**config.mk**
```make
export PLATFORM = ihp-sg13g2
export DESIGN_NAME = tetris_input_ctrl_flat
export DESIGN_NICKNAME = d
export VERILOG_FILES = /design/src/rtl/tetris_input_ctrl_if.sv /design/src/rtl/tetris_input_ctrl.sv /design/src/flat_wrapper.sv
export SDC_FILE = /design/constraint.sdc
export NUM_CORES = 1
export LEC_CHECK = 0
export BUFFER_PORTS_ARGS = -buffer_cell sg13g2_buf_2
export CAP_MARGIN = 20
export CORE_ASPECT_RATIO = 0.5
export CORE_UTILIZATION = 40
export CTS_CLUSTER_DIAMETER = 40
export DETAILED_ROUTE_END_ITERATION = 7
export PLACE_DENSITY = 0.56
export SLEW_MARGIN = 25
export SYNTH_ARGS = -nofsm -noshare
export SYNTH_HDL_FRONTEND = slang
export SYNTH_SLANG_ARGS = --single-unit
```
**constraint.sdc**
```tcl
create_clock -name clk -period 1.3 [get_ports clk]
set_input_delay 0.13 -clock clk [delete_from_list [all_inputs] [get_ports clk]]
set_output_delay 0.13 -clock clk [all_outputs]
set_load 0.005 [all_outputs]
```
**src/rtl/tetris_input_ctrl_if.sv**
```systemverilog
// Command handshake between the input controller and the game logic.
interface tetris_input_ctrl_if;
  logic       cmd_valid;
  logic [2:0] cmd;
  logic       cmd_ready;

  modport master (output cmd_valid, output cmd, input cmd_ready);
  modport slave  (input cmd_valid, input cmd, output cmd_ready);
endinterface

```
**src/rtl/tetris_input_ctrl.sv**
```systemverilog
// Button pulses -> game commands: auto-repeat for left/right/down,
// priority arbitration into a small command FIFO.
module tetris_input_ctrl #(
  parameter int DAS_CYCLES = 4250000,
  parameter int ARR_CYCLES = 1250000,
  parameter int DEPTH      = 4
) (
  input  logic clk,
  input  logic rst,
  input  logic left_en,
  input  logic left_dis,
  input  logic right_en,
  input  logic right_dis,
  input  logic down_en,
  input  logic down_dis,
  input  logic rot_en,
  input  logic drop_en,
  tetris_input_ctrl_if.master cmd_if,
  output logic evt_dropped
);
  localparam int MAXC = (DAS_CYCLES > ARR_CYCLES) ? DAS_CYCLES : ARR_CYCLES;
  localparam int CW   = $clog2(MAXC);
  localparam int AW   = $clog2(DEPTH);

  typedef enum logic [1:0] {IDLE, DELAY, REPEAT} rpt_state_t;

  // pending/event bit index = command code - 1: 0 LEFT, 1 RIGHT, 2 DOWN, 3 ROTATE, 4 DROP
  logic [4:0]    pend;
  logic [2:0]    held;
  rpt_state_t    state;
  logic [1:0]    act;
  logic [CW-1:0] cnt;

  logic [2:0]    fifo_mem [DEPTH];
  logic [AW-1:0] wr_ptr, rd_ptr;
  logic [AW:0]   count;

  logic [2:0]    press, rel, act_oh;
  logic          term, tick;
  logic [4:0]    ev, gnt;
  logic [2:0]    gcode;
  logic          push, pop;

  always_comb begin
    press  = {down_en, right_en, left_en};
    rel    = {down_dis, right_dis, left_dis};
    act_oh = 3'b001 << act;
    term   = (state == DELAY)  ? (cnt == CW'(DAS_CYCLES - 1)) :
             (state == REPEAT) ? (cnt == CW'(ARR_CYCLES - 1)) : 1'b0;
    tick   = term && held[act];
    // a press coinciding with a repeat tick of the same key merges into one event
    ev     = {drop_en, rot_en, press | (tick ? act_oh : 3'b000)};

    gnt   = '0;
    gcode = '0;
    if      (pend[4]) begin gnt[4] = 1'b1; gcode = 3'd5; end
    else if (pend[3]) begin gnt[3] = 1'b1; gcode = 3'd4; end
    else if (pend[0]) begin gnt[0] = 1'b1; gcode = 3'd1; end
    else if (pend[1]) begin gnt[1] = 1'b1; gcode = 3'd2; end
    else if (pend[2]) begin gnt[2] = 1'b1; gcode = 3'd3; end

    // no bypass: a full FIFO refuses the write even when popping this cycle
    push = (|pend) && (count < (AW+1)'(DEPTH));
    pop  = (count != '0) && cmd_if.cmd_ready;
  end

  assign cmd_if.cmd_valid = (count != '0);
  assign cmd_if.cmd       = (count != '0) ? fifo_mem[rd_ptr] : 3'd0;

  always_ff @(posedge clk) begin
    if (rst) begin
      pend        <= '0;
      held        <= '0;
      state       <= IDLE;
      act         <= '0;
      cnt         <= '0;
      wr_ptr      <= '0;
      rd_ptr      <= '0;
      count       <= '0;
      evt_dropped <= 1'b0;
    end else begin
      evt_dropped <= |(ev & pend);
      pend        <= (pend & ~(push ? gnt : 5'b0)) | (ev & ~pend);

      if (push) begin
        fifo_mem[wr_ptr] <= gcode;
        wr_ptr           <= wr_ptr + 1'b1;
      end
      if (pop) rd_ptr <= rd_ptr + 1'b1;
      if (push && !pop)      count <= count + 1'b1;
      else if (!push && pop) count <= count - 1'b1;

      held <= (held & ~rel) | press;

      case (state)
        DELAY: begin
          if (term) begin cnt <= '0; state <= REPEAT; end
          else      cnt <= cnt + 1'b1;
        end
        REPEAT: begin
          if (term) cnt <= '0;
          else      cnt <= cnt + 1'b1;
        end
        default: cnt <= '0;
      endcase

      // releasing the active key stops repeat even if another key is still down
      if (state != IDLE && |(rel & act_oh)) begin
        state <= IDLE;
        cnt   <= '0;
      end
      if (|press) begin
        state <= DELAY;
        cnt   <= '0;
        if      (press[0]) act <= 2'd0;
        else if (press[1]) act <= 2'd1;
        else               act <= 2'd2;
      end
    end
  end
endmodule

```
**src/flat_wrapper.sv**
```systemverilog
// flat-port wrapper written by rule: the top's interface ports become plain ports
module tetris_input_ctrl_flat 
#(
  parameter int DAS_CYCLES = 4250000,
  parameter int ARR_CYCLES = 1250000,
  parameter int DEPTH      = 4
)
  (clk, rst, left_en, left_dis, right_en, right_dis, down_en, down_dis, rot_en, drop_en, evt_dropped, cmd_if_cmd_valid, cmd_if_cmd, cmd_if_cmd_ready);
  tetris_input_ctrl_if cmd_if_i ();
  input  logic clk;
  input  logic rst;
  input  logic left_en;
  input  logic left_dis;
  input  logic right_en;
  input  logic right_dis;
  input  logic down_en;
  input  logic down_dis;
  input  logic rot_en;
  input  logic drop_en;
  output logic evt_dropped;
  output wire logic [$bits(cmd_if_i.cmd_valid)-1:0] cmd_if_cmd_valid;
  output wire logic [$bits(cmd_if_i.cmd)-1:0] cmd_if_cmd;
  input wire logic [$bits(cmd_if_i.cmd_ready)-1:0] cmd_if_cmd_ready;
  assign cmd_if_cmd_valid = cmd_if_i.cmd_valid;
  assign cmd_if_cmd = cmd_if_i.cmd;
  assign cmd_if_i.cmd_ready = cmd_if_cmd_ready;
  tetris_input_ctrl #(.DAS_CYCLES(DAS_CYCLES), .ARR_CYCLES(ARR_CYCLES), .DEPTH(DEPTH)) u_core (.clk(clk), .rst(rst), .left_en(left_en), .left_dis(left_dis), .right_en(right_en), .right_dis(right_dis), .down_en(down_en), .down_dis(down_dis), .rot_en(rot_en), .drop_en(drop_en), .cmd_if(cmd_if_i), .evt_dropped(evt_dropped));
endmodule
```
**ihp-sg13g2_excerpts/config.mk**
```make
# Excerpt of ihp-sg13g2/config.mk
# The design's config.mk overrides what is set with ?=.
export DONT_USE_CELLS += \
sg13g2_lgcp_1 \
sg13g2_sighold \
sg13g2_slgcp_1 \
sg13g2_dfrbp_2
export MIN_ROUTING_LAYER    ?= Metal2
export MAX_ROUTING_LAYER    ?= Metal5
```
**ihp-sg13g2_excerpts/tech.lef**
```lef
# Excerpt of ihp-sg13g2/lef/sg13g2_tech.lef
LAYER Metal2
  TYPE ROUTING ;
  DIRECTION VERTICAL ;
  PITCH 0.48 ;
  WIDTH 0.20 ;
END Metal2
LAYER Metal3
  TYPE ROUTING ;
  DIRECTION HORIZONTAL ;
  PITCH 0.42 ;
  WIDTH 0.20 ;
END Metal3
LAYER Metal4
  TYPE ROUTING ;
  DIRECTION VERTICAL ;
  PITCH 0.48 ;
  WIDTH 0.20 ;
END Metal4
LAYER Metal5
  TYPE ROUTING ;
  DIRECTION HORIZONTAL ;
  PITCH 0.42 ;
  WIDTH 0.20 ;
END Metal5
# Excerpt of ihp-sg13g2/lef/sg13g2_stdcell.lef
SITE CoreSite
  CLASS CORE ;
  SIZE 0.48 BY 3.78 ;
END CoreSite
```
**ihp-sg13g2_excerpts/setRC.tcl**
```tcl
# Excerpt of ihp-sg13g2/setRC.tcl
# Resistance in kohm and capacitance in pF, per um of wire. Final timing uses extracted values instead.
set_layer_rc -layer Metal2 -resistance 2.53519E-03 -capacitance 1.69121E-04
set_layer_rc -layer Metal3 -resistance 1.54329E-03 -capacitance 1.82832E-04
set_layer_rc -layer Metal4 -resistance 6.31424E-04 -capacitance 1.66454E-04
set_layer_rc -layer Metal5 -resistance 6.84051E-04 -capacitance 8.57431E-05
set_wire_rc -signal -resistance 2.07259E-03 -capacitance 1.73072E-04
set_wire_rc -clock -resistance 2.48603E-03 -capacitance 1.44812E-04
```
**ihp-sg13g2_excerpts/cells.lib**
```liberty
/* Excerpt of the cell library that the flow read, with its values unchanged. It holds, for a
   selection of cell families, the type with the most instances after synthesis of the first run.
   Some cells of the worst setup path after synthesis of the first run are included. Delay tables
   are given for some arcs of that path, cut to the rows and columns near its slews and loads. Where
   several tables fit an arc's edges, the slowest sets its delay; tables that set no delay on this
   path are left out. Further tables are examples, with their first few index points only. Other
   cells, attributes and tables are omitted. */
/* ihp-sg13g2/lib/sg13g2_stdcell_typ_1p20V_25C.lib */
library (sg13g2_stdcell_typ_1p20V_25C) {
  delay_model : table_lookup;
  capacitive_load_unit (1,pf);
  leakage_power_unit : "1pW";
  time_unit : "1ns";
  voltage_unit : "1V";
  nom_temperature : 25;
  nom_voltage : 1.2;
  operating_conditions (sg13g2_stdcell_typ_1p20V_25C) {
    process : 1;
    temperature : 25;
    voltage : 1.2;
  }
  power_lut_template (POWER_7x7ds1) {
    variable_1 : input_transition_time;
    variable_2 : total_output_net_capacitance;
  }
  lu_table_template (TIMING_DELAY_7x7ds1) {
    variable_1 : input_net_transition;
    variable_2 : total_output_net_capacitance;
  }
  power_lut_template (passive_POWER_7x1ds1) {
    variable_1 : input_transition_time;
  }
  cell (sg13g2_a21oi_1) {
    area : 9.072;
    cell_leakage_power : 114.477;
    pin (Y) {
      direction : "output";
      function : "!((A1*A2)+B1)";
      max_capacitance : 0.3;
    }
    pin (A1) {
      direction : "input";
      capacitance : 0.00301392;
      rise_capacitance : 0.00298592;
      fall_capacitance : 0.00304192;
    }
    pin (A2) {
      direction : "input";
      capacitance : 0.00304949;
      rise_capacitance : 0.00309582;
      fall_capacitance : 0.00300316;
    }
    pin (B1) {
      direction : "input";
      capacitance : 0.00287829;
      rise_capacitance : 0.0029488;
      fall_capacitance : 0.00280779;
    }
  }
  cell (sg13g2_and4_2) {
    area : 16.3296;
    pin (X) {
      direction : "output";
      function : "(A*B*C*D)";
      max_capacitance : 0.6;
      timing () {
        related_pin : "D";
        timing_sense : positive_unate;
        timing_type : combinational;
        cell_rise (TIMING_DELAY_7x7ds1) {
          index_1 ("0.0966, 0.174, 0.3294");
          index_2 ("0.001, 0.0468");
          values ( \
            "0.1966, 0.295924", \
            "0.218312, 0.318436", \
            "0.252832, 0.35552" \
          );
        }
      }
    }
    pin (A) {
      direction : "input";
      capacitance : 0.00237367;
      rise_capacitance : 0.00236495;
      fall_capacitance : 0.0023824;
    }
    pin (B) {
      direction : "input";
      capacitance : 0.00249258;
      rise_capacitance : 0.00253172;
      fall_capacitance : 0.00245345;
    }
    pin (C) {
      direction : "input";
      capacitance : 0.00249039;
      rise_capacitance : 0.00253879;
      fall_capacitance : 0.00244199;
    }
    pin (D) {
      direction : "input";
      capacitance : 0.0024971;
      rise_capacitance : 0.00255491;
      fall_capacitance : 0.00243929;
    }
  }
  cell (sg13g2_dfrbpq_1) {
    area : 48.9888;
    cell_leakage_power : 510.516;
    pin (Q) {
      direction : "output";
      function : "IQ";
      max_capacitance : 0.3;
      timing () {
        related_pin : "CLK";
        timing_sense : non_unate;
        timing_type : rising_edge;
        cell_rise (TIMING_DELAY_7x7ds1) {
          index_1 ("0.0186, 0.0966");
          index_2 ("0.001, 0.0234, 0.039");
          values ( \
            "0.156312, 0.221556, 0.264872", \
            "0.193883, 0.259702, 0.303134" \
          );
        }
      }
    }
    pin (CLK) {
      direction : "input";
      capacitance : 0.00276968;
      rise_capacitance : 0.00296935;
      fall_capacitance : 0.00253673;
      internal_power () {
        rise_power (passive_POWER_7x1ds1) {
          index_1 ("0.0186, 0.0966, 0.174");
          values ( \
            "0.0110468, 0.0106605, 0.0106869" \
          );
        }
      }
    }
    pin (D) {
      direction : "input";
      capacitance : 0.00141962;
      rise_capacitance : 0.00140953;
      fall_capacitance : 0.00142972;
    }
    pin (RESET_B) {
      direction : "input";
      capacitance : 0.00508666;
      rise_capacitance : 0.00509659;
      fall_capacitance : 0.00507838;
    }
    ff (IQ,IQN) {
      clear : "RESET_B'";
      clocked_on : "CLK";
      next_state : "D";
    }
  }
  cell (sg13g2_nand2_1) {
    area : 7.2576;
    cell_leakage_power : 81.2456;
    pin (Y) {
      direction : "output";
      function : "!(A*B)";
      max_capacitance : 0.3;
    }
    pin (A) {
      direction : "input";
      capacitance : 0.00288593;
      rise_capacitance : 0.00292764;
      fall_capacitance : 0.00284422;
    }
    pin (B) {
      direction : "input";
      capacitance : 0.00297812;
      rise_capacitance : 0.00309603;
      fall_capacitance : 0.0028602;
    }
  }
  cell (sg13g2_nand3_1) {
    area : 9.072;
    pin (Y) {
      direction : "output";
      function : "!(A*B*C)";
      max_capacitance : 0.3;
      timing () {
        related_pin : "A";
        timing_sense : negative_unate;
        timing_type : combinational;
        cell_fall (TIMING_DELAY_7x7ds1) {
          index_1 ("0.0186, 0.0966, 0.174");
          index_2 ("0.001, 0.0234, 0.039");
          values ( \
            "0.0439296, 0.180243, 0.273306", \
            "0.0694206, 0.217081, 0.310674", \
            "0.0856332, 0.252329, 0.347774" \
          );
        }
      }
    }
    pin (A) {
      direction : "input";
      capacitance : 0.00287977;
      rise_capacitance : 0.00291574;
      fall_capacitance : 0.0028438;
    }
    pin (B) {
      direction : "input";
      capacitance : 0.00300949;
      rise_capacitance : 0.00311491;
      fall_capacitance : 0.00290407;
    }
    pin (C) {
      direction : "input";
      capacitance : 0.00297917;
      rise_capacitance : 0.00310025;
      fall_capacitance : 0.00285809;
    }
  }
  cell (sg13g2_nor2_1) {
    area : 7.2576;
    cell_leakage_power : 82.9235;
    pin (Y) {
      direction : "output";
      function : "!(A+B)";
      max_capacitance : 0.3;
      internal_power () {
        related_pin : "B";
        rise_power (POWER_7x7ds1) {
          index_1 ("0.0186, 0.0966");
          index_2 ("0.001, 0.0234, 0.039");
          values ( \
            "0.00214703, 0.00254861, 0.00255102", \
            "0.00206685, 0.00230515, 0.00233929" \
          );
        }
      }
    }
    pin (A) {
      direction : "input";
      capacitance : 0.00304068;
      rise_capacitance : 0.00301218;
      fall_capacitance : 0.00306918;
    }
    pin (B) {
      direction : "input";
      capacitance : 0.00291906;
      rise_capacitance : 0.00299277;
      fall_capacitance : 0.00284534;
    }
  }
  cell (sg13g2_nor2_2) {
    area : 10.8864;
    pin (Y) {
      direction : "output";
      function : "!(A+B)";
      max_capacitance : 0.3;
      timing () {
        related_pin : "B";
        timing_sense : negative_unate;
        timing_type : combinational;
        cell_rise (TIMING_DELAY_7x7ds1) {
          index_1 ("0.0186, 0.0966");
          index_2 ("0.001, 0.0234");
          values ( \
            "0.0310609, 0.0993172", \
            "0.0515849, 0.133242" \
          );
        }
      }
    }
    pin (A) {
      direction : "input";
      capacitance : 0.00580332;
      rise_capacitance : 0.0057576;
      fall_capacitance : 0.00584904;
    }
    pin (B) {
      direction : "input";
      capacitance : 0.00560432;
      rise_capacitance : 0.00575112;
      fall_capacitance : 0.00545751;
    }
  }
  cell (sg13g2_nor3_2) {
    area : 16.3296;
    pin (Y) {
      direction : "output";
      function : "!(A+B+C)";
      max_capacitance : 0.6;
      timing () {
        related_pin : "B";
        timing_sense : negative_unate;
        timing_type : combinational;
        cell_rise (TIMING_DELAY_7x7ds1) {
          index_1 ("0.0966, 0.174");
          index_2 ("0.001, 0.0468");
          values ( \
            "0.0892436, 0.298488", \
            "0.103805, 0.324675" \
          );
        }
      }
    }
    pin (A) {
      direction : "input";
      capacitance : 0.00575969;
      rise_capacitance : 0.00569391;
      fall_capacitance : 0.00582547;
    }
    pin (B) {
      direction : "input";
      capacitance : 0.0057518;
      rise_capacitance : 0.00575015;
      fall_capacitance : 0.00575344;
    }
    pin (C) {
      direction : "input";
      capacitance : 0.00557185;
      rise_capacitance : 0.00574315;
      fall_capacitance : 0.00540054;
    }
  }
  cell (sg13g2_xor2_1) {
    area : 14.5152;
    cell_leakage_power : 184.817;
    pin (X) {
      direction : "output";
      function : "(A^B)";
      max_capacitance : 0.3;
      timing () {
        related_pin : "B";
        timing_sense : positive_unate;
        timing_type : combinational;
        when : "!A";
        cell_fall (TIMING_DELAY_7x7ds1) {
          index_1 ("0.0966, 0.174");
          index_2 ("0.001, 0.0234");
          values ( \
            "0.112178, 0.174534", \
            "0.133433, 0.197358" \
          );
        }
      }
    }
    pin (A) {
      direction : "input";
      capacitance : 0.00574527;
      rise_capacitance : 0.00581365;
      fall_capacitance : 0.00567688;
    }
    pin (B) {
      direction : "input";
      capacitance : 0.00513561;
      rise_capacitance : 0.00521677;
      fall_capacitance : 0.00505445;
    }
  }
}
```
* The excerpt's cells in the synthesized netlist of the first run
** Instances and area
- dfrbpq_1 :: number 57, area 2792.4 um^2
- nor2_1 :: number 42, area 304.8 um^2
- xor2_1 :: number 20, area 290.3 um^2
- nand2_1 :: number 17, area 123.4 um^2
- a21oi_1 :: number 13, area 117.9 um^2
- nand3_1 :: number 11, area 99.8 um^2
- and4_2 :: number 1, area 16.3 um^2
- nor3_2 :: number 1, area 16.3 um^2
- nor2_2 :: number 1, area 10.9 um^2
- other types (24) :: number 114, area 1347.9 um^2
- total :: number 277, area 5120.1 um^2

* Cell delays on the worst setup path before layout of the first run
OpenSTA, ideal clock, no wires.
** Start of the path
- Path kind :: reg2reg
- Clock arrival at the launching flip-flop :: 0.0000 ns
** Arc by arc
- dfrbpq_1 :: pins CLK->Q, edge in and out rise->rise, slew at the input 0.0000 ns, load capacitance 0.0169 pF, arc delay 0.1935 ns
- nand3_1 :: pins A->Y, edge in and out rise->fall, slew at the input 0.0781 ns, load capacitance 0.0139 pF, arc delay 0.1467 ns
- nor3_2 :: pins B->Y, edge in and out fall->rise, slew at the input 0.1415 ns, load capacitance 0.0164 pF, arc delay 0.1704 ns
- and4_2 :: pins D->X, edge in and out rise->rise, slew at the input 0.1471 ns, load capacitance 0.0175 pF, arc delay 0.2468 ns
- nand4_1 :: pins D->Y, edge in and out rise->fall, slew at the input 0.0708 ns, load capacitance 0.0050 pF, arc delay 0.1329 ns
- xor2_1 :: pins B->X, edge in and out fall->fall, slew at the input 0.1039 ns, load capacitance 0.0055 pF, arc delay 0.1266 ns
- nor2_2 :: pins B->Y, edge in and out fall->rise, slew at the input 0.0662 ns, load capacitance 0.0014 pF, arc delay 0.0450 ns
** At the end point
- Data arrival time :: 1.0618 ns
- Required time :: 1.1799 ns
- Path slack :: 0.1181 ns

==> out/metrics.yaml, run 1 <==
layout.filler_cells: 645
max-vdd-ir-drop_v: 0.0116
cts.sink_count: 57
timing.critical_path.to_type: "flop"
relSlewSlack_pct: 90.7
antenna-diode-count: 0
number_of_input_and_output_port_buffers_inserted: 15
final_cell_utilization_of_the_core_pct: 55.3
most_common_cell_in_the_synthesized_netlist: "sg13g2_dfrbpq_1"
drt_wl_total_um: 7810
dp.final_hpwl_um: 5630
synth-main-ff-cell: "sg13g2_dfrbpq_1"
finalCriticalPeriod_ns: 1.20
run_status: "finished with violations"
hp-class: "in -> reg"
reg2reg_to: "u_core.cnt[15]$_SDFF_PP0_"
hold_path.startpoint: "rot_en"
pwr_density_cell_nw_per_um2: 882
num_vias: 2084
dp_cells: 359
clock_latency_ns: 0.30
cts_buffer_depth: 2
final.hold.worst_slack_ns: 0.0245
instances_no_fill: 392
ys_seq_area_share_pct: 54.5
synthDominantCellAreaShare_pct: 54.5
finished_cell_area_um2: 6660
worst_ep_required_time_ns: 1.48
tap-cell-count: 0
floorplan.io_pins: 16
max_cap_violations: 0
clock_skew_ns: 0.00617
drt_iter0_drc: 122
post_synth_instance_area_um2: 5120
worstMarginPinSlew_ns: 0.233
rrSetupSlack_ns: 0.1
cp_data_arrival_time_ns: 1.38
violations: "max-fanout violations"
timing.final.max_slew_violations: 0
critical_path.startpoint_type: "flop"
pin_count_of_the_biggest_net_entering_global_routing: 17
core_area_um2: 12000
min_to: "u_core.pend[3]$_SDFF_PP0_"
final_critical_path_share_of_the_clock_period_pct: 92.4
wl_per_cell_um: 19.9
avg_inst_size_synth_um2: 18.5
synth.lib_cells_used.distinct: 33
detail_route.first_pass.iterations: 4
timing_worst_setup_path_type: "reg -> reg"
worst-path-buf-inv: 0
global_routing_usage_summed_across_all_routing_layers_pct: 5.19
initial_utilization_pct: 42.5
dieArea_um2: 22400
grt-ovfl-total: 0
setup_viol: 0
synth.largest_area_cell: "sg13g2_dfrbpq_1"
place.gp.congestion: 0.454
avgViaCountPerCell: 5.32
core.rowCount: 20
clk_pin_slew_worst_paths_ns: 0.03
netlist_top_cells_area: "sg13g2_dfrbpq_1 55%, sg13g2_nor2_1 6.0%, sg13g2_xor2_1 5.7%, sg13g2_mux2_1 4.3%, sg13g2_xnor2_1 2.6%"
whs_path_cells: 3
crit_chain: "nand3_1, nor3_2, and4_2, nand4_1, xor2_1, nor2_2"
synthesis.instances: 277
total_nets_final: 398
cts_tree: "built"
post_route_cells_drive_above_1_share_pct: 13.0
remaining_number_of_nets_flagged_by_the_antenna_check_after_routing: 0
synth-warning-count: 1
grt_antenna_before_repair: 0
die_w_um: 195
placed_area_um2: 5720
area.growth.synth_to_final_pct: 30.2
fanout_violations: 1
max_freq_ghz: 0.832
hold_violations: 0
timing.reg2reg.worst_path_depth: 6
regToRegStartpoint: "u_core.cnt[5]$_SDFF_PP0_"
critPathMaxStageDelay_ns: 0.25
cts.htree.levels: 4
die-height_um: 115
grt_first_pass_wirelength_um: 12700
crit_path_max_fanout: 5
synthTopCellsByCount: "57 x sg13g2_dfrbpq_1, 42 x sg13g2_nor2_1, 20 x sg13g2_xor2_1"
first_global_vias: 2132
yosys_register_bits: 57
static-leakage-power_uw: 0.378
residual_drc: 0
cts_buffers: 17
critPathSlowestCell: "sg13g2_and4_2"
path_delay_family: "simple AND/OR/NAND/NOR gates"
ctsRootBufferMaster: "sg13g2_buf_8"
[worst min-delay path: stages]
cell	delay, ns
sg13g2_buf_2	0.06
sg13g2_nand2b_1	0.04
sg13g2_a21oi_1	0.05
[layer usage]
metal	up-vias	track usage [%]	wire length, um
Metal2	897	13.8	4510
Metal4	0	0	68
Metal5	-	0	0
Metal1	1169	-	-
Metal3	18	7.87	3230
[cell usage in the layout (no fill, tap or decap), drive strengths merged]
cell / n
mux2: 12
nand3: 11
nor2: 43
or4: 1
xor2: 20
and4: 2
nand3b: 1
tiehi: 57
mux4: 3
nand2b: 6
nand2: 17
o21ai: 8
buf: 59
a22oi: 4
nor3: 7
a21o: 6
nor4: 10
a21oi: 13
nand4: 7
dfrbpq: 57
or3: 1
and3: 2
and2: 7
a221oi: 1
nor2b: 4
inv: 18
or2: 3
dlygate4sd3: 3
xnor2: 9
[final cells by class]
class	count	area (um2)	area share [%]
Clock buffer	17	749	11.2
Inverter	11	59.9	0.898
Clock inverter	7	38.1	0.572
Sequential cell	57	2800	42.0
Tie cell	57	414	6.21
Timing Repair Buffer	45	399	5.99
Multi-Input combinational cell	198	2200	33.1
[metrics by stage]
stage	setup slack (ns)	power [uW]	setup TNS, ns
2_1_floorplan	0.118	3200	0
3_3_place_gp	0.0561	3340	0
3_5_place_dp	0.0279	3360	0
4_1_cts	0.0163	5930	0
5_1_grt	-0.0161	6090	-0.0339
6_report	0.0982	5880	0
[registers in the layout, indices dropped and copies added, names as in the netlist, named ones only]
register / cells
u_core.rd_ptr: 2
u_core.act: 2
u_core.fifo_mem: 12
u_core.evt_dropped: 1
u_core.cnt: 23
u_core.pend: 5
u_core.count: 3
u_core.state: 2
u_core.held: 3
u_core.wr_ptr: 2
[how the worst max path moves through the flow]
stage | from | end | slack (ns) | cells after the start
4_1_cts | u_core.cnt[9]$_SDFF_PP0_ | u_core.cnt[13]$_SDFF_PP0_ | 0.02 | 7
3_3_place_gp | u_core.cnt[9]$_SDFF_PP0_ | u_core.cnt[11]$_SDFF_PP0_ | 0.06 | 7
5_1_grt | u_core.cnt[14]$_SDFF_PP0_ | u_core.cnt[19]$_SDFF_PP0_ | -0.02 | 7
3_5_place_dp | u_core.cnt[3]$_SDFF_PP0_ | u_core.evt_dropped$_SDFF_PP0_ | 0.03 | 7
2_1_floorplan | u_core.cnt[0]$_SDFF_PP0_ | u_core.cnt[15]$_SDFF_PP0_ | 0.12 | 6
6_report | u_core.cnt[5]$_SDFF_PP0_ | u_core.cnt[15]$_SDFF_PP0_ | 0.1 | 6
[repair_timing]
item	CTS	global route
hold endpoints to repair	2	0
pin swaps	1	8
hold buffers	3	0
setup buffers	0	6
setup endpoints to repair	1	26
resized for setup	0	13
[report_power, final]
| part | internal [uW] | switching [uW] |
|---|---|---|
| clock network | 1850 | 682 |
| registers | 2720 | 116 |
| logic | 298 | 207 |
| total | 4870 | 1010 |
[kinds of logic (layout without fill, tap and decap cells)]
| kind of cell | after synthesis | after routing | share of synthesized area, % |
|---|---|---|---|
| AND/OR/NAND/NOR | 122 | 122 | 20.9 |
| flip-flops | 57 | 57 | 54.5 |
| AO/OA/AOI/OAI | 32 | 32 | 6.34 |
| XOR/XNOR | 29 | 29 | 8.22 |
| buffers and inverters | 21 | 80 | 3.33 |
| multiplexers | 15 | 15 | 6.48 |
| other | 1 | 57 | 0.142 |
(Power assumes the default switching activity.)
==> run 2: changes to the inputs <==
==> constraint.sdc (replaced) <==
create_clock -name clk -period 1.3 [get_ports clk]
set_input_delay 0.195 -clock clk [delete_from_list [all_inputs] [get_ports clk]]
set_output_delay 0.195 -clock clk [all_outputs]
set_load 0.005 [all_outputs]
==> run 2 against run 1 <==
Effect of this change:
- the run still ends with max-fanout violations unresolved
- wire length shrank 1.4%
- fmax is essentially flat
- sequential share of layout area grew 0.28 points
- sequential cell count is the same
- setup slack is essentially flat
- die area is the same
- highest routed layer unchanged
==> out/metrics.yaml, run 2 (synthesized netlist as in run 1, its figures left out) <==
hold_path.startpoint: "left_en"
antenna-diode-count: 0
cts.htree.levels: 4
crit_path_max_fanout: 5
timing.critical_path.to_type: "flop"
total_nets_final: 395
dp.final_hpwl_um: 5630
relSlewSlack_pct: 90.7
final_critical_path_share_of_the_clock_period_pct: 92.4
grt-ovfl-total: 0
fanout_violations: 1
place.gp.congestion: 0.454
floorplan.io_pins: 16
pin_count_of_the_biggest_net_entering_global_routing: 17
drt_wl_total_um: 7700
grt_first_pass_wirelength_um: 12600
clock_skew_ns: 0.00648
design_power_uw: 5870
remaining_number_of_nets_flagged_by_the_antenna_check_after_routing: 0
max_cap_violations: 0
cts.sink_count: 57
worstMarginPinSlew_ns: 0.233
global_routing_usage_summed_across_all_routing_layers_pct: 5.14
wl_per_cell_um: 19.8
violations: "max-fanout violations"
timing.reg2reg.worst_path_depth: 6
post_route_cells_drive_above_1_share_pct: 13.1
first_global_vias: 2112
residual_drc: 0
rrSetupSlack_ns: 0.1
grt_antenna_before_repair: 0
cp_data_arrival_time_ns: 1.38
largest_register_ff_count: 23
reg2reg_to: "u_core.cnt[15]$_SDFF_PP0_"
cts.hold.buffers_added: 0
ctsRootBufferMaster: "sg13g2_buf_8"
cts_buffers: 17
hp-class: "in -> reg"
cts_tree: "built"
timing.final.max_slew_violations: 0
max_freq_ghz: 0.832
worst_ep_required_time_ns: 1.48
max-vdd-ir-drop_v: 0.0116
tap-cell-count: 0
final_cell_utilization_of_the_core_pct: 55.0
timing_worst_setup_path_type: "reg -> reg"
largestRegisters: "u_core.cnt: 23 flops, u_core.fifo_mem: 12 flops, u_core.pend: 5 flops"
num_vias: 2048
critical_path.startpoint_type: "flop"
area.growth.synth_to_final_pct: 29.3
die_w_um: 195
core_area_um2: 12000
min_to: "u_core.act[0]$_SDFFE_PP0P_"
registers.top_by_ff_count: "u_core.cnt"
initial_utilization_pct: 42.5
number_of_input_and_output_port_buffers_inserted: 15
setup_viol: 0
layout_common_cells: "57 x sg13g2_tiehi, 53 x sg13g2_dfrbpq_1, 42 x sg13g2_nor2_1"
run_status: "finished with violations"
avgViaCountPerCell: 5.26
regToRegStartpoint: "u_core.cnt[5]$_SDFF_PP0_"
drt_iter0_drc: 108
dieArea_um2: 22400
hold_violations: 0
clock_latency_ns: 0.30
whs_path_cells: 2
clk_pin_slew_worst_paths_ns: 0.03
die-height_um: 115
pwr_density_cell_nw_per_um2: 887
finalCriticalPeriod_ns: 1.20
core.rowCount: 20
final_common_cell: "sg13g2_tiehi"
detail_route.first_pass.iterations: 4
static-leakage-power_uw: 0.379
cts_buffer_depth: 2
==> run 2: per-layer routing <==
| layer | vias up | share of wire, % | track usage [%] | wire [um] |
|---|---|---|---|---|
| Metal5 | - | 0 | 0 | 0 |
| Metal4 | 0 | 0.75 | 0 | 58 |
| Metal3 | 14 | 41 | 7.79 | 3190 |
| Metal2 | 871 | 58 | 13.7 | 4460 |
| Metal1 | 1163 | - | - | - |
==> run 2: how the worst max path moves through the flow <==
stage                         startpoint                             to  slack, ns  cells after the start
2_1_floorplan   u_core.cnt[0]$_SDFF_PP0_      u_core.cnt[15]$_SDFF_PP0_       0.12                      6
3_3_place_gp    u_core.cnt[9]$_SDFF_PP0_      u_core.cnt[11]$_SDFF_PP0_       0.06                      7
3_5_place_dp    u_core.cnt[3]$_SDFF_PP0_  u_core.evt_dropped$_SDFF_PP0_       0.03                      7
4_1_cts         u_core.cnt[9]$_SDFF_PP0_      u_core.cnt[13]$_SDFF_PP0_       0.02                      7
5_1_grt        u_core.cnt[14]$_SDFF_PP0_       u_core.cnt[6]$_SDFF_PP0_      -0.04                      7
6_report        u_core.cnt[5]$_SDFF_PP0_      u_core.cnt[15]$_SDFF_PP0_        0.1                      6
==> run 2: final cells by class <==
class,instances,area (um2)
inverter,11,59.9
sequential,57,2800
tie,57,414
clock buffer,17,749
multi-input combinational,198,2200
timing repair buffer,42,356
clock inverter,7,38.1
fill,652,5430
==> run 2: critical path: stages (launching register included) <==
cell and delay [ns]:
sg13g2_dfrbpq_1 0.21, sg13g2_nand3_1 0.14, sg13g2_nor3_2 0.16, sg13g2_and4_2 0.25, sg13g2_nand4_1 0.14, sg13g2_xor2_1 0.13, sg13g2_nor2_2 0.05
==> run 2: metrics by stage <==
| step | cells | hold slack, ns | TNS [ns] | setup WS (ns) | area (um2) |
|---|---|---|---|---|---|
| finish | 389 | 0.0662 | 0 | 0.0983 | 6620 |
| floorplan | 333 | 0.254 | 0 | 0.118 | 5530 |
| CTS | 383 | 0.0500 | 0 | 0.0163 | 6500 |
| global placement | 359 | 0.302 | 0 | 0.0561 | 5720 |
| global route | 389 | 0.0603 | -0.436 | -0.0393 | 6620 |
| detailed placement | 359 | 0.301 | 0 | 0.0279 | 5720 |
==> run 2: power breakdown <==
part           internal, uW  switching (uW)  total [uW]
Combinational           294             206         499
Clock                  1850             679        2530
Sequential             2720             116        2840
Total                  4870            1000        5870
==> run 2: repair_timing <==
action                                  in CTS  in global routing
hold endpoints to repair                     0                  0
pin swaps                                    1                  8
resized for setup                            0                 14
setup buffers                                0                  6
endpoints found under the setup margin       1                 26
